The PDK used here is ASAP7 with modified .lib files: the timing, capacitance and power values were changed, while the .lef, .gds and wire RC files are unchanged. All results below are for the modified .lib, and differ from what the original PDK gives.

`config.mk`:
```
export PLATFORM = asap7
export DESIGN_NAME = ula
export DESIGN_NICKNAME = d
export VERILOG_FILES = /design/src/rtl/ula_pkg.sv /design/src/rtl/ula.sv
export SDC_FILE = /design/constraint.sdc
export NUM_CORES = 1
export LEC_CHECK = 0
export BUFFER_PORTS_ARGS = -buffer_cell BUFx3_ASAP7_75t_R
export CAP_MARGIN = 20
export CORE_UTILIZATION = 35
export CORNER = TC
export DETAILED_ROUTE_END_ITERATION = 7
export PLACE_DENSITY = 0.6
export SYNTH_ARGS = -nofsm -noshare
export SYNTH_HDL_FRONTEND = slang
export SYNTH_SLANG_ARGS = --single-unit
export TC_NLDM_LIB_FILES = /design/modified/asap7sc7p5t_AO_RVT_TT_nldm_211120.lib /design/modified/asap7sc7p5t_INVBUF_RVT_TT_nldm_220122.lib /design/modified/asap7sc7p5t_OA_RVT_TT_nldm_211120.lib /design/modified/asap7sc7p5t_SIMPLE_RVT_TT_nldm_211120.lib /design/modified/asap7sc7p5t_SEQ_RVT_TT_nldm_220123.lib
```
`constraint.sdc`:
```
# times in ps, capacitances in fF
create_clock -name vclk -period 720
set_input_delay 0 -clock vclk [all_inputs]
set_output_delay 0 -clock vclk [all_outputs]
set_load 2 [all_outputs]
```
`src/rtl/ula_pkg.sv`:
```
// Shared definitions for the ALU and its two-requester arbiter: opcode
// encodings, datapath width and the arbiter FSM state type.
package ula_pkg;

    localparam int DATA_W = 32;

    localparam logic [3:0] OP_AND = 4'b0000;
    localparam logic [3:0] OP_OR  = 4'b0001;
    localparam logic [3:0] OP_ADD = 4'b0010;
    localparam logic [3:0] OP_SUB = 4'b0110;
    localparam logic [3:0] OP_SLT = 4'b0111;
    localparam logic [3:0] OP_NOR = 4'b1100;
    localparam logic [3:0] OP_XOR = 4'b1101;
    localparam logic [3:0] OP_SLL = 4'b1110;
    localparam logic [3:0] OP_SRL = 4'b1111;

    typedef enum logic [1:0] {
        IDLE = 2'd0,
        EXEC = 2'd1,
        RESP = 2'd2
    } arb_state_e;

endpackage

```
`src/rtl/ula.sv`:
```
// Combinational 32-bit ALU. Unknown opcodes fall back to ADD; shifts use
// the whole In1 as the amount, so any amount of 32 or more clears the result.
module ula
    import ula_pkg::*;
(
    input  logic [3:0]        opcode_i,
    input  logic [DATA_W-1:0] in1_i,
    input  logic [DATA_W-1:0] in2_i,
    output logic [DATA_W-1:0] result_o,
    output logic              zero_flag_o
);

    logic shift_ovf;

    assign shift_ovf = |in1_i[DATA_W-1:5];

    always_comb begin
        result_o = '0;
        case (opcode_i)
            OP_AND:  result_o = in1_i & in2_i;
            OP_OR:   result_o = in1_i | in2_i;
            OP_ADD:  result_o = in1_i + in2_i;
            OP_SUB:  result_o = in1_i - in2_i;
            OP_SLT:  result_o = {{(DATA_W-1){1'b0}}, (in1_i < in2_i)};
            OP_NOR:  result_o = ~(in1_i | in2_i);
            OP_XOR:  result_o = in1_i ^ in2_i;
            OP_SLL:  result_o = shift_ovf ? '0 : (in2_i << in1_i[4:0]);
            OP_SRL:  result_o = shift_ovf ? '0 : (in2_i >> in1_i[4:0]);
            default: result_o = in1_i + in2_i;
        endcase
    end

    assign zero_flag_o = (result_o == '0);

endmodule

```
`asap7_excerpts/config.mk`:
```
# From asap7/config.mk (excerpt)
# A value set with ?= is a default, which the design's own settings replace.
export DONT_USE_CELLS          = *x1p*_ASAP7* *xp*_ASAP7*
export DONT_USE_CELLS          += SDF* ICG*
export IO_PLACER_H             ?= M4
export IO_PLACER_V             ?= M5
export MIN_ROUTING_LAYER       ?= M2
export MIN_CLK_ROUTING_LAYER   ?= M4
export MAX_ROUTING_LAYER       ?= M7
```
`asap7_excerpts/tech.lef`:
```
# From asap7/lef/asap7_tech_1x_201209.lef (excerpt)
LAYER M1
  TYPE ROUTING ;
  DIRECTION VERTICAL ;
  PITCH 0.036 ;
  WIDTH 0.018 ;
END M1
LAYER M2
  TYPE ROUTING ;
  DIRECTION HORIZONTAL ;
  WIDTH 0.018 ;
  PITCH 0.045 0.036 ;
END M2
LAYER M3
  TYPE ROUTING ;
  DIRECTION VERTICAL ;
  PITCH 0.036 ;
  WIDTH 0.018 ;
END M3
LAYER M4
  TYPE ROUTING ;
  DIRECTION HORIZONTAL ;
  PITCH 0.048 ;
  WIDTH 0.024 ;
END M4
LAYER M5
  TYPE ROUTING ;
  DIRECTION VERTICAL ;
  PITCH 0.048 ;
  WIDTH 0.024 ;
END M5
LAYER M6
  TYPE ROUTING ;
  DIRECTION HORIZONTAL ;
  PITCH 0.064 ;
  WIDTH 0.032 ;
END M6
LAYER M7
  TYPE ROUTING ;
  DIRECTION VERTICAL ;
  PITCH 0.064 ;
  WIDTH 0.032 ;
  TYPE ROUTING ;
  DIRECTION VERTICAL ;
END M7
# From asap7/lef/asap7sc7p5t_28_R_1x_220121a.lef (excerpt)
SITE asap7sc7p5t
  CLASS CORE ;
  SIZE 0.054 BY 0.270 ;
END asap7sc7p5t
```
`asap7_excerpts/setRC.tcl`:
```
# From asap7/setRC.tcl (excerpt)
# kohm/um and fF/um, for estimates until the routed wires are extracted.
set_layer_rc -layer M2 -resistance 4.62311E-02 -capacitance 1.84542E-01
set_layer_rc -layer M3 -resistance 3.63251E-02 -capacitance 1.53955E-01
set_layer_rc -layer M4 -resistance 2.03083E-02 -capacitance 1.89434E-01
set_layer_rc -layer M5 -resistance 1.93005E-02 -capacitance 1.71593E-01
set_layer_rc -layer M6 -resistance 1.18619E-02 -capacitance 1.76146E-01
set_layer_rc -layer M7 -resistance 1.25311E-02 -capacitance 1.47030E-01
set_wire_rc -signal -resistance 3.23151E-02 -capacitance 1.73323E-01
set_wire_rc -clock -resistance 5.13971E-02 -capacitance 1.44549E-01
```
`asap7_excerpts/modified/cells.lib`:
```
/* modified .lib (not the original values) */
/* An excerpt, not the whole library; the values are the modified ones that the flow read. It holds,
   for a selection of cell families, the type with the most total area after synthesis of run 1.
   Some cells of the worst setup path after layout of run 1 are included. Some of that path's arcs
   have their delay table, with only the index points near the path's slews and loads. Of an arc's
   conditions, only those that set its delay on the path are kept. Further tables are examples, with
   their first few index points only. Units and nominal conditions, the same in each file, are given
   once. Everything else is left out. */
/* /design/modified/asap7sc7p5t_AO_RVT_TT_nldm_211120.lib (modified) */
library (asap7sc7p5t_AO_RVT_TT_nldm_211120) {
  delay_model : table_lookup;
  capacitive_load_unit (1,ff);
  leakage_power_unit : "1pW";
  time_unit : "1ps";
  voltage_unit : "1V";
  input_threshold_pct_fall : 50;
  input_threshold_pct_rise : 50;
  nom_voltage : 0.7;
  output_threshold_pct_fall : 50;
  output_threshold_pct_rise : 50;
  slew_lower_threshold_pct_fall : 10;
  slew_lower_threshold_pct_rise : 10;
  slew_upper_threshold_pct_fall : 90;
  slew_upper_threshold_pct_rise : 90;
  lu_table_template (delay_template_7x7_x1) {
    variable_1 : input_net_transition;
    variable_2 : total_output_net_capacitance;
  }
  power_lut_template (power_template_7x7_x1) {
    variable_1 : input_transition_time;
    variable_2 : total_output_net_capacitance;
  }
  cell (AO21x1_ASAP7_75t_R) {
    area : 0.08748;
    leakage_power () {
      value : 114.053;
    }
    pin (Y) {
      direction : output;
      function : "(A1 * A2) + (B)";
      timing () {
        related_pin : "A1";
        timing_sense : positive_unate;
        timing_type : combinational;
        cell_rise (delay_template_7x7_x1) {
          index_1 ("5, 10, 20");
          index_2 ("0.72, 1.44, 2.88");
          values ( \
            "16.6602, 19.9302, 25.8721", \
            "17.7672, 21.0356, 26.9721", \
            "19.8007, 23.0725, 29.0211" \
          );
        }
      }
      internal_power () {
        related_pin : "B";
        when : "(!A1 * !A2)";
        rise_power (power_template_7x7_x1) {
          index_1 ("5, 10, 20");
          index_2 ("0.72, 1.44");
          values ( \
            "0.075804, 0.0788445", \
            "0.072684, 0.0755528", \
            "0.069627, 0.0720448" \
          );
        }
      }
    }
    pin (A1) {
      direction : input;
      capacitance : 0.428139;
      rise_capacitance : 0.428139;
      fall_capacitance : 0.421559;
    }
    pin (A2) {
      direction : input;
      capacitance : 0.438915;
      rise_capacitance : 0.438915;
      fall_capacitance : 0.4386;
    }
    pin (B) {
      direction : input;
      capacitance : 0.439467;
      rise_capacitance : 0.434673;
      fall_capacitance : 0.439467;
    }
  }
}
/* /design/modified/asap7sc7p5t_INVBUF_RVT_TT_nldm_220122.lib (modified) */
library (asap7sc7p5t_INVBUF_RVT_TT_nldm_211120) {
  lu_table_template (delay_template_7x7_x1) {
    variable_1 : input_net_transition;
    variable_2 : total_output_net_capacitance;
  }
  cell (BUFx2_ASAP7_75t_R) {
    area : 0.0729;
    leakage_power () {
      value : 145.976;
    }
    pin (Y) {
      direction : output;
      function : "A";
    }
    pin (A) {
      direction : input;
      capacitance : 0.42208;
      rise_capacitance : 0.42208;
      fall_capacitance : 0.422042;
    }
  }
  cell (BUFx3_ASAP7_75t_R) {
    area : 0.08748;
    pin (Y) {
      direction : output;
      function : "A";
      timing () {
        related_pin : "A";
        timing_sense : positive_unate;
        timing_type : combinational;
        cell_rise (delay_template_7x7_x1) {
          index_1 ("20, 40, 80");
          index_2 ("1.44, 2.88, 5.76");
          values ( \
            "19.7873, 22.0875, 26.1522", \
            "24.8583, 27.2269, 31.3596", \
            "31.7028, 34.2004, 38.3714" \
          );
        }
      }
    }
    pin (A) {
      direction : input;
      capacitance : 0.497376;
      rise_capacitance : 0.497376;
      fall_capacitance : 0.497357;
    }
  }
  cell (INVx1_ASAP7_75t_R) {
    area : 0.04374;
    leakage_power () {
      value : 38.8807;
    }
    pin (Y) {
      direction : output;
      function : "!A";
      timing () {
        related_pin : "A";
        timing_sense : negative_unate;
        timing_type : combinational;
        cell_rise (delay_template_7x7_x1) {
          index_1 ("5, 10, 20");
          index_2 ("0.72, 1.44");
          values ( \
            "6.42365, 9.15236", \
            "8.0904, 10.8028", \
            "10.7817, 14.1998" \
          );
        }
      }
    }
    pin (A) {
      direction : input;
      capacitance : 0.43395;
      rise_capacitance : 0.43395;
      fall_capacitance : 0.433753;
    }
  }
}
/* /design/modified/asap7sc7p5t_OA_RVT_TT_nldm_211120.lib (modified) */
library (asap7sc7p5t_OA_RVT_TT_nldm_211120) {
  lu_table_template (delay_template_7x7_x1) {
    variable_1 : input_net_transition;
    variable_2 : total_output_net_capacitance;
  }
  power_lut_template (power_template_7x7_x1) {
    variable_1 : input_transition_time;
    variable_2 : total_output_net_capacitance;
  }
  cell (OA211x2_ASAP7_75t_R) {
    area : 0.11664;
    leakage_power () {
      value : 102.99;
    }
    pin (Y) {
      direction : output;
      function : "(A1 * B * C) + (A2 * B * C)";
      internal_power () {
        related_pin : "C";
        when : "(!A1 * A2 * B)";
        rise_power (power_template_7x7_x1) {
          index_1 ("5, 10");
          index_2 ("1.44, 2.88");
          values ( \
            "0.162381, 0.167715", \
            "0.160681, 0.166135" \
          );
        }
      }
    }
    pin (A1) {
      direction : input;
      capacitance : 0.497854;
      rise_capacitance : 0.492785;
      fall_capacitance : 0.497854;
    }
    pin (A2) {
      direction : input;
      capacitance : 0.527246;
      rise_capacitance : 0.526984;
      fall_capacitance : 0.527246;
    }
    pin (B) {
      direction : input;
      capacitance : 0.401688;
      rise_capacitance : 0.401688;
      fall_capacitance : 0.3953;
    }
    pin (C) {
      direction : input;
      capacitance : 0.412543;
      rise_capacitance : 0.412543;
      fall_capacitance : 0.403773;
    }
  }
  cell (OA21x2_ASAP7_75t_R) {
    area : 0.10206;
    pin (Y) {
      direction : output;
      function : "(A1 * B) + (A2 * B)";
      timing () {
        related_pin : "B";
        timing_sense : positive_unate;
        timing_type : combinational;
        when : "(A1 * !A2)";
        cell_rise (delay_template_7x7_x1) {
          index_1 ("10, 20");
          index_2 ("1.44, 2.88, 5.76");
          values ( \
            "39.463, 45.7857, 56.7817", \
            "43.3997, 49.7123, 60.6883" \
          );
        }
      }
    }
    pin (A1) {
      direction : input;
      capacitance : 0.565778;
      rise_capacitance : 0.558088;
      fall_capacitance : 0.565778;
    }
    pin (A2) {
      direction : input;
      capacitance : 0.596589;
      rise_capacitance : 0.595602;
      fall_capacitance : 0.596589;
    }
    pin (B) {
      direction : input;
      capacitance : 0.584107;
      rise_capacitance : 0.584107;
      fall_capacitance : 0.576413;
    }
  }
}
/* /design/modified/asap7sc7p5t_SIMPLE_RVT_TT_nldm_211120.lib (modified) */
library (asap7sc7p5t_SIMPLE_RVT_TT_nldm_211120) {
  lu_table_template (delay_template_7x7_x1) {
    variable_1 : input_net_transition;
    variable_2 : total_output_net_capacitance;
  }
  power_lut_template (power_template_7x7_x1) {
    variable_1 : input_transition_time;
    variable_2 : total_output_net_capacitance;
  }
  cell (AND2x2_ASAP7_75t_R) {
    area : 0.08748;
    leakage_power () {
      value : 140.799;
    }
    pin (Y) {
      direction : output;
      function : "(A * B)";
    }
    pin (A) {
      direction : input;
      capacitance : 0.381828;
      rise_capacitance : 0.381828;
      fall_capacitance : 0.371381;
    }
    pin (B) {
      direction : input;
      capacitance : 0.415794;
      rise_capacitance : 0.41556;
      fall_capacitance : 0.415794;
    }
  }
  cell (AND5x1_ASAP7_75t_R) {
    area : 0.11664;
    pin (Y) {
      direction : output;
      function : "(A * B * C * D * E)";
      timing () {
        related_pin : "E";
        timing_sense : positive_unate;
        timing_type : combinational;
        cell_rise (delay_template_7x7_x1) {
          index_1 ("10, 20, 40");
          index_2 ("5.76, 11.52, 23.04");
          values ( \
            "92.4254, 127.739, 196.248", \
            "94.8126, 130.115, 198.611", \
            "98.6416, 133.972, 202.479" \
          );
        }
      }
    }
    pin (A) {
      direction : input;
      capacitance : 0.407209;
      rise_capacitance : 0.405699;
      fall_capacitance : 0.407209;
    }
    pin (B) {
      direction : input;
      capacitance : 0.369453;
      rise_capacitance : 0.369453;
      fall_capacitance : 0.361014;
    }
    pin (C) {
      direction : input;
      capacitance : 0.36872;
      rise_capacitance : 0.36872;
      fall_capacitance : 0.35936;
    }
    pin (D) {
      direction : input;
      capacitance : 0.369857;
      rise_capacitance : 0.369857;
      fall_capacitance : 0.359661;
    }
    pin (E) {
      direction : input;
      capacitance : 0.398969;
      rise_capacitance : 0.398969;
      fall_capacitance : 0.387981;
    }
  }
  cell (AND5x2_ASAP7_75t_R) {
    area : 0.2916;
    pin (Y) {
      direction : output;
      function : "(A * B * C * D * E)";
      timing () {
        related_pin : "E";
        timing_sense : positive_unate;
        timing_type : combinational;
        cell_rise (delay_template_7x7_x1) {
          index_1 ("10, 20, 40, 80");
          index_2 ("5.76, 11.52, 23.04");
          values ( \
            "76.2257, 95.9127, 131.548", \
            "79.0632, 98.7516, 134.397", \
            "83.5991, 103.276, 138.915", \
            "90.2165, 110.1, 145.919" \
          );
        }
      }
    }
    pin (A) {
      direction : input;
      capacitance : 0.787958;
      rise_capacitance : 0.783332;
      fall_capacitance : 0.787958;
    }
    pin (B) {
      direction : input;
      capacitance : 0.749687;
      rise_capacitance : 0.749687;
      fall_capacitance : 0.722716;
    }
    pin (C) {
      direction : input;
      capacitance : 0.772476;
      rise_capacitance : 0.772476;
      fall_capacitance : 0.744986;
    }
    pin (D) {
      direction : input;
      capacitance : 0.748618;
      rise_capacitance : 0.748618;
      fall_capacitance : 0.716277;
    }
    pin (E) {
      direction : input;
      capacitance : 0.738598;
      rise_capacitance : 0.738598;
      fall_capacitance : 0.707522;
    }
  }
  cell (MAJx2_ASAP7_75t_R) {
    area : 0.13122;
    leakage_power () {
      value : 192.708;
    }
    pin (Y) {
      direction : output;
      function : "(A * B) + (A * C) + (B * C)";
      timing () {
        related_pin : "C";
        timing_sense : positive_unate;
        timing_type : combinational;
        when : "(!A * B)";
        cell_fall (delay_template_7x7_x1) {
          index_1 ("10, 20, 40, 80");
          index_2 ("1.44, 2.88, 5.76");
          values ( \
            "41.6547, 46.8105, 55.2985", \
            "45.8288, 50.9859, 59.4731", \
            "53.3916, 58.5323, 67.0455", \
            "64.7296, 70.1084, 78.9714" \
          );
        }
      }
    }
    pin (A) {
      direction : input;
      capacitance : 0.543832;
      rise_capacitance : 0.543501;
      fall_capacitance : 0.543832;
    }
    pin (B) {
      direction : input;
      capacitance : 1.02622;
      rise_capacitance : 1.01808;
      fall_capacitance : 1.02622;
    }
    pin (C) {
      direction : input;
      capacitance : 0.872699;
      rise_capacitance : 0.872699;
      fall_capacitance : 0.871942;
    }
  }
  cell (NAND2x1_ASAP7_75t_R) {
    area : 0.08748;
    leakage_power () {
      value : 72.076;
    }
    pin (Y) {
      direction : output;
      function : "(!A) + (!B)";
      timing () {
        related_pin : "B";
        timing_sense : negative_unate;
        timing_type : combinational;
        cell_rise (delay_template_7x7_x1) {
          index_1 ("20, 40, 80");
          index_2 ("1.44, 2.88, 5.76");
          values ( \
            "15.6053, 21.0659, 31.7599", \
            "20.9364, 27.7942, 38.8891", \
            "28.5477, 37.838, 51.9707" \
          );
        }
      }
    }
    pin (A) {
      direction : input;
      capacitance : 0.683226;
      rise_capacitance : 0.683226;
      fall_capacitance : 0.65824;
    }
    pin (B) {
      direction : input;
      capacitance : 0.683328;
      rise_capacitance : 0.682302;
      fall_capacitance : 0.683328;
    }
  }
  cell (NOR2x1_ASAP7_75t_R) {
    area : 0.08748;
    leakage_power () {
      value : 108.323;
    }
    pin (Y) {
      direction : output;
      function : "(!A * !B)";
      timing () {
        related_pin : "A";
        timing_sense : negative_unate;
        timing_type : combinational;
        cell_rise (delay_template_7x7_x1) {
          index_1 ("5, 10");
          index_2 ("0.72, 1.44, 2.88");
          values ( \
            "9.97086, 12.985, 18.923", \
            "11.5862, 14.6242, 20.593" \
          );
        }
      }
    }
    pin (A) {
      direction : input;
      capacitance : 0.710966;
      rise_capacitance : 0.684258;
      fall_capacitance : 0.710966;
    }
    pin (B) {
      direction : input;
      capacitance : 0.722198;
      rise_capacitance : 0.722198;
      fall_capacitance : 0.720444;
    }
  }
  cell (OR3x1_ASAP7_75t_R) {
    area : 0.08748;
    leakage_power () {
      value : 90.8836;
    }
    pin (Y) {
      direction : output;
      function : "(A) + (B) + (C)";
      timing () {
        related_pin : "A";
        timing_sense : positive_unate;
        timing_type : combinational;
        cell_rise (delay_template_7x7_x1) {
          index_1 ("5, 10, 20");
          index_2 ("0.72, 1.44");
          values ( \
            "17.6953, 21.7654", \
            "19.9239, 23.9864", \
            "23.7477, 27.82" \
          );
        }
      }
    }
    pin (A) {
      direction : input;
      capacitance : 0.467292;
      rise_capacitance : 0.467292;
      fall_capacitance : 0.465635;
    }
    pin (B) {
      direction : input;
      capacitance : 0.436919;
      rise_capacitance : 0.427977;
      fall_capacitance : 0.436919;
    }
    pin (C) {
      direction : input;
      capacitance : 0.437145;
      rise_capacitance : 0.427369;
      fall_capacitance : 0.437145;
    }
  }
  cell (XNOR2x2_ASAP7_75t_R) {
    area : 0.16038;
    leakage_power () {
      value : 281.479;
    }
    pin (Y) {
      direction : output;
      function : "(A * B) + (!A * !B)";
      timing () {
        related_pin : "B";
        timing_sense : negative_unate;
        timing_type : combinational;
        when : "!A";
        cell_rise (delay_template_7x7_x1) {
          index_1 ("20, 40");
          index_2 ("1.44, 2.88, 5.76");
          values ( \
            "31.0861, 34.226, 39.9349", \
            "35.7855, 38.9226, 44.6291" \
          );
        }
      }
      internal_power () {
        related_pin : "B";
        when : "!A";
        rise_power (power_template_7x7_x1) {
          index_1 ("5, 10, 20");
          index_2 ("1.44, 2.88, 5.76");
          values ( \
            "0.465206, 0.472653, 0.479969", \
            "0.461445, 0.468583, 0.475632", \
            "0.455907, 0.463044, 0.470494" \
          );
        }
      }
    }
    pin (A) {
      direction : input;
      capacitance : 0.778124;
      rise_capacitance : 0.774714;
      fall_capacitance : 0.778124;
    }
    pin (B) {
      direction : input;
      capacitance : 0.752278;
      rise_capacitance : 0.752278;
      fall_capacitance : 0.668616;
    }
  }
}
```
Results with the modified .lib:
* After elaboration in Yosys (flattened, before gate mapping) *
Index checks and enable logic that the tools add are counted.

word-level totals
  flip-flop bits (word level) = 0
  latch bits = 0
  memory bits (writable) = 0
  ROM bits = 0
  input port bits = 68
  output and inout bits = 33
  word-level logic and storage cells = 22
  memories = 0

cells by class
  add/subtract/negate cells = 2
  $mul = 0
  div/mod/pow operators = 0
  order comparisons = 1
  equality and inequality tests = 7
  shift-type cells = 2
  multiplexer cells = 3
  bitwise logic cells = 4
  reductions and logical operators = 3

operators with widths
  kind                                                                    count
  32-bit case mux with 8 select lines                                     1
  32-bit two-way mux                                                      2
  32-bit adder                                                            1
  32-bit bitwise AND                                                      1
  32-bit logical NOT                                                      1
  32-bit less-than comparator                                             1
  32-bit inverter                                                         1
  32-bit OR                                                               1
  32-bit by 5-bit << shifter with 32-bit output                           1
  32-bit by 5-bit right shift with 32-bit output                          1
  32-bit subtractor                                                       1
  32-bit XOR                                                              1
  27-bit OR reduction                                                     1
  4-bit equality test (second input constant)                             4
  4-bit by 3-bit equality test with 1-bit output (second input constant)  2
  4-bit by 1-bit equality test with 1-bit output (second input constant)  1
  4-bit logical NOT                                                       1

* Longest topological paths before layout *
Gate-level depths: netlist of run 1.

  word-level depth = 4
  gate-level depth with buffers = 17
  gate-level depth less buffers = 13

* Worst setup path before layout of run 1 *
Ideal clock, no wire load.

  kind = input port to output port
  from = input port in1_i[1]
  to = output port zero_flag_o
  arrival = 699.7 ps
  required time = 720.0 ps
  path slack = 20.3 ps
  cell stages on the path = 17
  path buffers = 4
  path through = INVx1 -> BUFx2 -> BUFx2 -> BUFx2 -> BUFx2 -> FAx1 -> MAJx2 -> MAJx2 -> XNOR2x2 -> OA21x2 -> OA21x2 -> OA21x2 -> AND5x1 -> AND5x1 -> AND4x1 -> AND5x1 -> AND5x2

between the ends
  cells in the longest elaborated chain, start to end = 4
  elaborated cells on any way between the ends = 13
  classes of those cells = add/sub: 2; order compare: 1; shift: 2; mux: 3; bitwise: 4; reduce/logical: 1

ends and longest elaborated chain
  item                                                  RTL line   text
  start, declared                                       ula.sv:7   input logic [DATA_W-1:0] in1_i,
  branches (longest 2 deep; another with 32-bit adder)  -
  32-bit case mux with 8 select lines (*)               ula.sv:19  case (opcode_i)
  32-bit logical NOT (*)                                ula.sv:33  assign zero_flag_o = (result_o == '0);
  end, declared                                         ula.sv:10  output logic zero_flag_o

Mark *: on every way between the ends.

* Worst setup path after layout of run 1 *
  from = input port in1_i[0]
  to = output port zero_flag_o

Same word-level chain as after synthesis.

* Use of the excerpt's cells after synthesis of run 1 *
cells by type
  cell type         count  area (µm²)
  AO21x1            137    11.985
  XNOR2x2           74     11.868
  OA211x2           101    11.781
  OA21x2            106    10.818
  BUFx2             141    10.279
  NAND2x1           114    9.973
  MAJx2             74     9.710
  AND2x2            96     8.398
  OR3x1             78     6.823
  INVx1             103    4.505
  NOR2x1            26     2.274
  AND5x1            7      0.816
  BUFx3             5      0.437
  AND5x2            1      0.292
  other types (31)  477    63.029
  all cells         1540   162.990

* Worst setup path after layout of run 1, arc by arc *
Extracted parasitics: loads include the wires, and delays are computed at the effective capacitance, not at the whole load.

launch
  kind = input port to output port
  input arrival = 0.0 ps

arc by arc
  cell type  arc        edges         wire delay to the input (ps)  input slew (ps)  load capacitance (fF)  cell delay (ps)  arrival at the output (ps)
  BUFx3      A to Y     fall to fall  0.1                           0.3              9.01                   22.6             22.7
  NAND2x1    B to Y     fall to rise  1.7                           27.0             3.52                   25.7             50.2
  FAx1       CI to CON  rise to fall  0.2                           36.1             2.10                   46.8             97.2
  MAJx2      C to Y     fall to fall  0.2                           60.4             1.02                   57.6             155.0
  MAJx2      C to Y     fall to fall  0.1                           16.1             2.84                   49.0             204.1
  XNOR2x2    B to Y     fall to rise  0.3                           25.2             0.71                   30.7             235.1
  OA21x2     A2 to Y    rise to rise  0.1                           9.1              0.65                   33.8             269.0
  OA21x2     B to Y     rise to rise  0.0                           18.2             1.33                   42.1             311.2
  OA21x2     B to Y     rise to rise  0.2                           20.0             1.00                   41.5             352.8
  AND5x1     B to Y     rise to rise  0.1                           18.3             1.07                   61.5             414.3
  AND5x1     E to Y     rise to rise  0.1                           28.9             1.98                   73.2             487.7
  AND4x1     C to Y     rise to rise  0.5                           40.8             1.34                   58.4             546.6
  AND5x1     E to Y     rise to rise  0.2                           30.7             1.66                   71.6             618.5
  AND5x2     E to Y     rise to rise  0.3                           36.4             0.65                   65.3             684.1
  BUFx3      A to Y     rise to rise  0.1                           20.8             2.20                   21.1             705.2

end of the path
  arrival = 705.4 ps
  required time = 720.0 ps
  path slack = 14.6 ps

Results with the modified .lib:
==> results of run 1 <==
## layout make-up
class / instances / area (sq um)
fill: 2414 / 290.7
tap: 158 / 4.607
timing repair buffer: 147 / 13.33
multi-input combinational: 1281 / 146.3
inverter: 106 / 4.680
## cells in the final DEF (no fill, tap or decap), types with 8 or more instances in the layout
cell type,netlist,final
XNOR2x2_ASAP7_75t_R,74,74
AND3x1_ASAP7_75t_R,50,50
OR3x1_ASAP7_75t_R,78,78
NOR2x1_ASAP7_75t_R,26,26
MAJx2_ASAP7_75t_R,74,74
OAI21x1_ASAP7_75t_R,38,38
AND4x1_ASAP7_75t_R,30,30
OR4x1_ASAP7_75t_R,21,21
AO22x1_ASAP7_75t_R,43,43
AND2x2_ASAP7_75t_R,96,96
AO32x1_ASAP7_75t_R,16,16
AO211x2_ASAP7_75t_R,9,9
XOR2x2_ASAP7_75t_R,32,32
OA211x2_ASAP7_75t_R,101,101
OA22x2_ASAP7_75t_R,18,18
AOI221x1_ASAP7_75t_R,17,17
AOI211x1_ASAP7_75t_R,9,9
AOI22x1_ASAP7_75t_R,30,30
BUFx3_ASAP7_75t_R,5,139
NAND3x1_ASAP7_75t_R,9,9
AO221x1_ASAP7_75t_R,25,25
AO21x1_ASAP7_75t_R,137,137
BUFx6f_ASAP7_75t_R,1,8
OAI22x1_ASAP7_75t_R,14,14
INVx1_ASAP7_75t_R,103,103
OA33x2_ASAP7_75t_R,12,12
OA21x2_ASAP7_75t_R,106,106
NAND2x1_ASAP7_75t_R,114,114
AOI21x1_ASAP7_75t_R,30,30
OR2x2_ASAP7_75t_R,33,33
## worst max-delay path, cell delays in order
cell	delay, ps
BUFx3_ASAP7_75t_R	23
NAND2x1_ASAP7_75t_R	26
FAx1_ASAP7_75t_R	47
MAJx2_ASAP7_75t_R	58
MAJx2_ASAP7_75t_R	49
XNOR2x2_ASAP7_75t_R	31
OA21x2_ASAP7_75t_R	34
OA21x2_ASAP7_75t_R	42
OA21x2_ASAP7_75t_R	41
AND5x1_ASAP7_75t_R	61
AND5x1_ASAP7_75t_R	73
AND4x1_ASAP7_75t_R	58
AND5x1_ASAP7_75t_R	72
AND5x2_ASAP7_75t_R	65
BUFx3_ASAP7_75t_R	21
## logic make-up (layout without fill, tap and decap cells)
logic type / after synthesis / count (layout) / synth area share
AND/OR/NAND/NOR: 477 / 477 / 0.2702
adder cells (fa/ha/maj): 76 / 76 / 0.06208
buffers and inverters: 259 / 253 / 0.1023
XOR/XNOR: 106 / 106 / 0.1043
AO/OA/AOI/OAI: 622 / 622 / 0.4610
## how the worst max path moves through the flow
| stage | from | to | cells after the start |
|---|---|---|---|
| after floorplan | in1_i[1] | zero_flag_o | 17 |
| after global placement | in1_i[0] | zero_flag_o | 15 |
| after detailed placement | in1_i[0] | zero_flag_o | 15 |
| after CTS | in1_i[0] | zero_flag_o | 15 |
| after global routing | in1_i[0] | zero_flag_o | 15 |
| final | in1_i[0] | zero_flag_o | 15 |
## power groups by stage
stage / registers [mW] / clock network, mW / logic (mW)
final: 0 / 0 / 0.282
after global routing: 0 / 0 / 0.292
after CTS: 0 / 0 / 0.278
after detailed placement: 0 / 0 / 0.277
after global placement: 0 / 0 / 0.276
after floorplan: 0 / 0 / 0.224
## through the flow
| stage | cells | util | cell area (sq um) | hold slack [ps] |
|---|---|---|---|---|
| after global routing | 1692 | 0.3676 | 168.9 | 105.2 |
| after floorplan | 1540 | - | 163.0 | 61.38 |
| after detailed placement | 1692 | 0.3676 | 168.9 | 100.2 |
| after CTS | 1692 | 0.3676 | 168.9 | 100.5 |
| final | 1692 | 0.3676 | 168.9 | 101.7 |
| after global placement | 1692 | 0.3676 | 168.9 | 100.7 |
## routing by layer
metal | up-vias | routed length, um
M5 | 8 | 140
M2 | 9064 | 2041
M3 | 1515 | 2821
M7 | - | 6
M1 | 5729 | -
M4 | 137 | 828
M6 | 2 | 12
==> run metrics, run 1 <==
placement row count=79; Final Hold Fails=0; number of global-route vias before repair=13,610; internal power consumption=126.4 uW; power per cell area=1670 mW/mm^2; switching share of power=0.5515; worst slew pin tran=217.8 ps; Die W=23.58 um; final setup vio count=0; crit path kind=in2out; detail-routed via count per cell=9.725; WHS Path Cells=5; overall via count from detail_route=16,460; reported max-cap violation count=0; Net Count, Synth=1,610; most used routing layer in global routing=M2; count of flip-flops and latches=0; Flop pwr share=0; Mean Syn Cell Area=0.1058 sq um; number of top-level design ports=101; final HPWL from detailed placement=4612 um; Routed Antenna Nets=0; Max FO, Critical Path=12; effective utilization at floorplan=0.3547; post-route setup TNS=0 ps; achievable clock frequency=1418 MHz; DRC violations left=0; leakage power=123.0 nW; fraction of layout cells with a size suffix above 1=0.4739; number of port buffers=101; maximum resistive drop on vdd=0.0005625 V; post-CTS resize count=0; Sw Pwr=155.6 uW; commonest cells in the netlist=BUFx2_ASAP7_75t_R (141), AO21x1_ASAP7_75t_R (137), NAND2x1_ASAP7_75t_R (114); setup repair after global routing missed its margin=no; Synth Instances=1,540; CTS Hold Bufs=0; FF/Latch Area=0 sq um; GPL Wtd Cong=0.6717; clock buf count=0; maximum number of pins on one net before global-route repair=75; number of inserted diodes=0; area growth from synthesis to layout=3.641%; normalized max-slew margin=0.3193; M3 Use GR=0.2446; Layout Nets=1,606; first-pass GRT wire length=8344 um; post-synth design cell area=163.0 sq um; WL/cell=3.457 um; area share of the leading cell type in the synthesized netlist=0.07353; Post-CTS Setup Bufs=0; biggest area contributors in the synthesized netlist=AO21x1_ASAP7_75t_R (7.4%), XNOR2x2_ASAP7_75t_R (7.3%), OA211x2_ASAP7_75t_R (7.2%), OA21x2_ASAP7_75t_R (6.6%), BUFx2_ASAP7_75t_R (6.3%); DRT Pass-1 Iters=4; minimum setup slack after placement=22.72 ps; Iter 0 DRT Violations=431; clock share of power=0; setup slack after layout=14.56 ps; sequential area share after synthesis=0; final max-slew violation count=0; data arrival time of the critical path=705 ps; GRT Util Overall=0.1186; M4 capacity usage during global routing=0.03078; Core Area=459.6 sq um; Final period util=0.9798; hold path endpoint=result_o[3]; overall power consumption=282.1 uW; outcome=complete, no violations; required time of the critical path=720 ps; Comb pwr share=1.000; height of the chip=23.58 um; leading cell type by number of instances after synthesis=BUFx2_ASAP7_75t_R; type of origin of the critical path=primary input; origin of the worst min-delay path=opcode_i[2]; final critical path time including I/O delays and setup=705.4 ps; leading area contributor after synthesis=AO21x1_ASAP7_75t_R; Syn. warnings=1; die footprint=556.0 sq um; min-delay worst type=in2out; Critical Path End Type=output port; M2 track demand over resource=0.2817; Yosys cell types=45; wire length after detailed routing=5850 um; GR Overflow Total=0
(Power assumes the default switching activity.)
==> inputs of run 2 (changes only) <==
--- a/config.mk
+++ b/config.mk
@@ -10,7 +10,8 @@
 export CORE_UTILIZATION = 35
 export CORNER = TC
 export DETAILED_ROUTE_END_ITERATION = 7
-export PLACE_DENSITY = 0.6
+export PLACE_DENSITY = 0.58
+export SLEW_MARGIN = 20
 export SYNTH_ARGS = -nofsm -noshare
 export SYNTH_HDL_FRONTEND = slang
 export SYNTH_SLANG_ARGS = --single-unit
==> constraint.sdc (replaced) <==
# times in ps, capacitances in fF
create_clock -name vclk -period 829
set_input_delay 0 -clock vclk [all_inputs]
set_output_delay 0 -clock vclk [all_outputs]
set_load 2 [all_outputs]
Results with the modified .lib:
==> run 2 against run 1 <==
  * Flip-flop and latch count is the same
  * Critical path depth stayed put
  * Non-clock buffer count fell by 23
  * Utilization fell by 0.49 points
  * Highest routed layer is now M6
==> run metrics, run 2 (synthesized netlist as in run 1, its figures left out) <==
outcome=complete, no violations; number of top-level design ports=101 (unchanged); setup slack after layout=97.95 ps (+83.39 ps); CTS Hold Bufs=0 (unchanged); post-route design area=166.7 sq um (-1.3%); Die W=23.58 um (unchanged); Critical Path End Type=output port; origin of the worst setup path=in1_i[0]; FF/Latch Area=0 sq um (unchanged); WL/cell=3.395 um (-1.8%); data arrival time of the critical path=731 ps (+26 ps); die footprint=556.0 sq um (unchanged); Iter 0 DRT Violations=528 (+23%); achievable clock frequency=1368 MHz; final max-slew violation count=0 (unchanged); effective utilization at floorplan=0.3547 (unchanged); leakage power=119.8 nW (-2.6%); GR Overflow Total=0 (unchanged); tightest hold margin=102.7 ps (+0.9420 ps); Final Hold Fails=0 (unchanged); setup repair after global routing missed its margin=no; number of port buffers=101 (unchanged); overall via count from detail_route=16,090 (-2.2%); DRT Pass-1 Iters=4 (unchanged); worst slew pin tran=226.4 ps (+8.589 ps); post-route setup TNS=0 ps (unchanged); final critical path time including I/O delays and setup=731.0 ps; final setup vio count=0 (unchanged); overall power consumption=241.2 uW (-14%); number of inserted diodes=0 (unchanged); normalized max-slew margin=0.2924 (-0.02684); Final period util=0.8818; area growth from synthesis to layout=2.263%; WHS Path Cells=5 (unchanged); Core Area=459.6 sq um (unchanged); Post-CTS Setup Bufs=0 (unchanged); count of flip-flops and latches=0 (unchanged); power per cell area=1447 mW/mm^2 (-13%); most common cell after layout, fill and taps aside=AO21x1_ASAP7_75t_R; fraction of layout cells with a size suffix above 1=0.4659 (-0.008008); maximum number of pins on one net before global-route repair=66 (-12%); final cell utilization of the core=0.3627 (-0.004885); reported max-cap violation count=0 (unchanged); first-pass GRT wire length=8119 um (-2.7%); required time of the critical path=829 ps (+109 ps); origin of the worst min-delay path=in2_i[0]; most frequent cells in the layout=AO21x1_ASAP7_75t_R (137), BUFx3_ASAP7_75t_R (120), NAND2x1_ASAP7_75t_R (114), OA21x2_ASAP7_75t_R (106), INVx1_ASAP7_75t_R (103); Layout Nets=1,583 (-1.4%); GRT Util Overall=0.1149 (-0.003706); min-delay worst type=in2out; count of non-filler cells in the finished layout=1,669 (-1.4%); Post-Place Cell Area=166.7 sq um (-1.3%); maximum resistive drop on vdd=0.0004825 V (-14%); post-CTS resize count=0 (unchanged); DRC violations left=0 (unchanged); detail-routed via count per cell=9.641 (-0.87%); FILL cells=2,382 (-1.3%); Routed Antenna Nets=0 (unchanged); type of origin of the critical path=primary input; wire length after detailed routing=5666 um (-3.1%); crit path kind=in2out; number of global-route vias before repair=13,550 (-0.51%); placement row count=79 (unchanged); minimum setup slack after placement=109.0 ps (+86.32 ps); hold path endpoint=result_o[0]; height of the chip=23.58 um (unchanged); GPL Wtd Cong=0.6648 (-1.0%); clock buf count=0 (unchanged); final HPWL from detailed placement=4509 um (-2.2%); area taken by multi-input logic gates=146.3 sq um (unchanged); Max FO, Critical Path=19 (+7); number of cells in the design after placement=1,669 (-1.4%)
[run 2: routing by layer]
layer	wire length, um	vias up	part of all wire	GRT usage
M7	0	-	0	0
M6	3	0	0.00053	0
M5	151	2	0.027	0.01387
M4	792	132	0.14	0.03355
M3	2718	1428	0.48	0.2359
M2	2000	8845	0.35	0.2717
M1	-	5683	-	-
[run 2: worst max-delay path by stage]
stage	end	depth (start not counted)	slack, ps
after global routing	zero_flag_o	15	83
after detailed placement	zero_flag_o	15	109
after global placement	zero_flag_o	15	118
final	zero_flag_o	15	98
after floorplan	zero_flag_o	17	129
after CTS	zero_flag_o	15	110
[run 2: critical path, cell delays in order]
cell                 delay [ps]
BUFx3_ASAP7_75t_R            23
INVx2_ASAP7_75t_R            38
NAND2x1_ASAP7_75t_R          32
FAx1_ASAP7_75t_R             53
AO221x1_ASAP7_75t_R          43
AND3x1_ASAP7_75t_R           49
OA211x2_ASAP7_75t_R          54
OA21x2_ASAP7_75t_R           42
OA21x2_ASAP7_75t_R           41
AND5x1_ASAP7_75t_R           61
AND5x1_ASAP7_75t_R           72
AND4x1_ASAP7_75t_R           57
AND5x1_ASAP7_75t_R           70
AND5x2_ASAP7_75t_R           65
BUFx3_ASAP7_75t_R            21
[run 2: cell type report]
type / instances / share of cell area
Inverter: 106 / 0.02808
Multi-Input combinational cell: 1281 / 0.8778
Tap cell: 158 / 0.02764
Timing Repair Buffer: 124 / 0.06648
[run 2: power by group]
| part | internal (mW) | leakage [nW] | switching, mW |
|---|---|---|---|
| Sequential | 0 | 0 | 0 |
| Combinational | 0.108 | 120 | 0.133 |
| Clock | 0 | 0 | 0 |
==> inputs of run 3 (changes only) <==
--- a/config.mk
+++ b/config.mk
@@ -5,12 +5,13 @@
 export SDC_FILE = /design/constraint.sdc
 export NUM_CORES = 1
 export LEC_CHECK = 0
-export BUFFER_PORTS_ARGS = -buffer_cell BUFx3_ASAP7_75t_R
+export ABC_AREA = 0
 export CAP_MARGIN = 20
 export CORE_UTILIZATION = 35
 export CORNER = TC
 export DETAILED_ROUTE_END_ITERATION = 7
-export PLACE_DENSITY = 0.58
+export DONT_BUFFER_PORTS = 1
+export PLACE_DENSITY = 0.56
 export SLEW_MARGIN = 20
 export SYNTH_ARGS = -nofsm -noshare
 export SYNTH_HDL_FRONTEND = slang
Results with the modified .lib:
==> run 3 against run 2 <==
  * Die area unchanged
  * Hold slack worse by 50 ps
  * Cell count down 6.7%
  * Largest cell class unchanged
  * Flip-flop and latch count unchanged
  * Combinational power down 16%
  * Via count down 2.9%
  * Critical path type unchanged
  * Setup slack better by 18 ps
  * Critical endpoint unchanged
  * First-iteration DRC count down 7.0%
  * Final area down 6.0%
  * Count of clock-buffer cells in the layout unchanged
  * Sequential share of layout area unchanged
==> run metrics, run 3 (synthesized netlist as in run 1, its figures left out) <==
outcome=complete, no violations; crit path kind=in2out; FF/Latch Area=0 sq um (unchanged); height of the chip=23.58 um (unchanged); final setup vio count=0 (unchanged); die footprint=556.0 sq um (unchanged); Final Hold Fails=0 (unchanged); minimum setup slack after placement=121.0 ps (+12.00 ps); first-pass GRT wire length=8059 um (-0.74%); largest incremental delay on the critical path=74 ps (+2 ps); DRC violations left=0 (unchanged); final HPWL from detailed placement=4426 um (-1.8%); reported max-cap violation count=0 (unchanged); CTS Hold Bufs=0 (unchanged); required time of the critical path=829 ps (about the same); number of cells in the design after placement=1,558 (-6.7%); min-delay worst type=in2out; Die W=23.58 um (unchanged); GR Overflow Total=0 (unchanged); number of inserted diodes=0 (unchanged); origin of the worst setup path=in1_i[0]; WL/cell=3.643 um (+7.3%); wire length after detailed routing=5676 um (+0.18%); fraction of layout cells with a size suffix above 1=0.4236 (-0.04235); maximum resistive drop on vdd=0.0003474 V (-28%); CP dominant cell by count=AND5x1_ASAP7_75t_R; overall power consumption=201.7 uW (-16%); Core Area=459.6 sq um (unchanged); overall via count from detail_route=15,620 (-2.9%); Critical-path top delay cell=AND5x1_ASAP7_75t_R; leakage power=106.5 nW (-11%); capturing instance or port of the critical path=zero_flag_o; Max FO, Critical Path=138 (+119); data arrival time of the critical path=713 ps (-18 ps); most frequent cells in the layout=AO21x1_ASAP7_75t_R (137), NAND2x1_ASAP7_75t_R (114), OA21x2_ASAP7_75t_R (106), INVx1_ASAP7_75t_R (103), OA211x2_ASAP7_75t_R (101); normalized max-slew margin=0.4016 (+0.1092); GPL Wtd Cong=0.6465 (-2.8%); Post-CTS Setup Bufs=0 (unchanged); Crit path max-delay family=simple AND/OR/NAND/NOR gates; number of port buffers=0 (-100%); number of top-level design ports=101 (unchanged); Final period util=0.8602 (-0.02165); Layout Nets=1,472 (-7.0%); clock buf count=0 (unchanged); final max-slew violation count=0 (unchanged); setup repair after global routing missed its margin=no; post-CTS resize count=0 (unchanged); number of global-route vias before repair=12,870 (-5.0%); count of non-filler cells in the finished layout=1,558 (-6.7%); most common cell after layout, fill and taps aside=AO21x1_ASAP7_75t_R; achievable clock frequency=1402 MHz (+2.5%); type of origin of the critical path=primary input; area growth from synthesis to layout=-3.838%; power per cell area=1287 mW/mm^2 (-11%); detail-routed via count per cell=10.02 (+4.0%); Critical Path End Type=output port; worst path bufs/invs=2 (-1); Routed Antenna Nets=0 (unchanged); Iter 0 DRT Violations=491 (-7.0%); CP Cell Sequence=INVx2 -> BUFx3 -> NAND2x1 -> FAx1 -> AO221x1 -> AND3x1 -> OA211x2 -> OA21x2 -> OA21x2 -> AND5x1 -> AND5x1 -> AND4x1 -> AND5x1 -> AND5x2; placement row count=79 (unchanged); stages on the worst setup path=14 (-1); effective utilization at floorplan=0.3547 (unchanged); maximum number of pins on one net before global-route repair=139 (+110%); DRT Pass-1 Iters=4 (unchanged); setup slack after layout=115.9 ps (+17.94 ps); count of flip-flops and latches=0 (unchanged); final critical path time including I/O delays and setup=713.1 ps (-17.94 ps); GRT Util Overall=0.1147 (-0.0002222); worst slew pin tran=191.5 ps (-34.94 ps); post-route setup TNS=0 ps (unchanged)
==> run 3: how the worst min path moves through the flow <==
stage	start	end	slack [ps]	depth (start not counted)
floorplan	in1_i[12]	result_o[12]	61	4
global placement	opcode_i[1]	result_o[10]	46	3
detailed placement	opcode_i[1]	result_o[7]	47	3
CTS	opcode_i[1]	result_o[7]	48	3
global route	opcode_i[1]	result_o[7]	55	3
finish	opcode_i[1]	result_o[10]	53	3
==> run 3: stage by stage <==
stage            util  area, sq um  hold slack, ps
6_report       0.3410        156.7           52.62
5_1_grt        0.3410        156.7           55.45
4_1_cts        0.3410        156.7           47.86
3_5_place_dp   0.3410        156.7           47.24
3_3_place_gp   0.3410        156.7           45.89
2_1_floorplan       -        163.0           61.38
==> run 3: layer usage <==
metal	GRT usage	wire, um
M2	0.2662	1987
M6	0.003095	15
M3	0.2377	2760
M5	0.01107	121
M7	0	0
M4	0.03681	792
==> run 3: tightest hold or removal path: stages <==
cell	delay [ps]
OAI22x1_ASAP7_75t_R	19
AOI221x1_ASAP7_75t_R	11
INVx1_ASAP7_75t_R	14
==> run 3: power breakdown <==
group	switching, mW	leakage (nW)	internal, mW
Sequential	0	0	0
Combinational	0.107	107	0.0948
Clock	0	0	0
Total	0.107	107	0.0948
==> run 3: layout make-up <==
cell class	instances	area, sq um
Inverter	106	4.680
Tap cell	158	4.607
Timing Repair Buffer	13	1.137
Multi-Input combinational cell	1281	146.3
Fill cell	2297	302.8
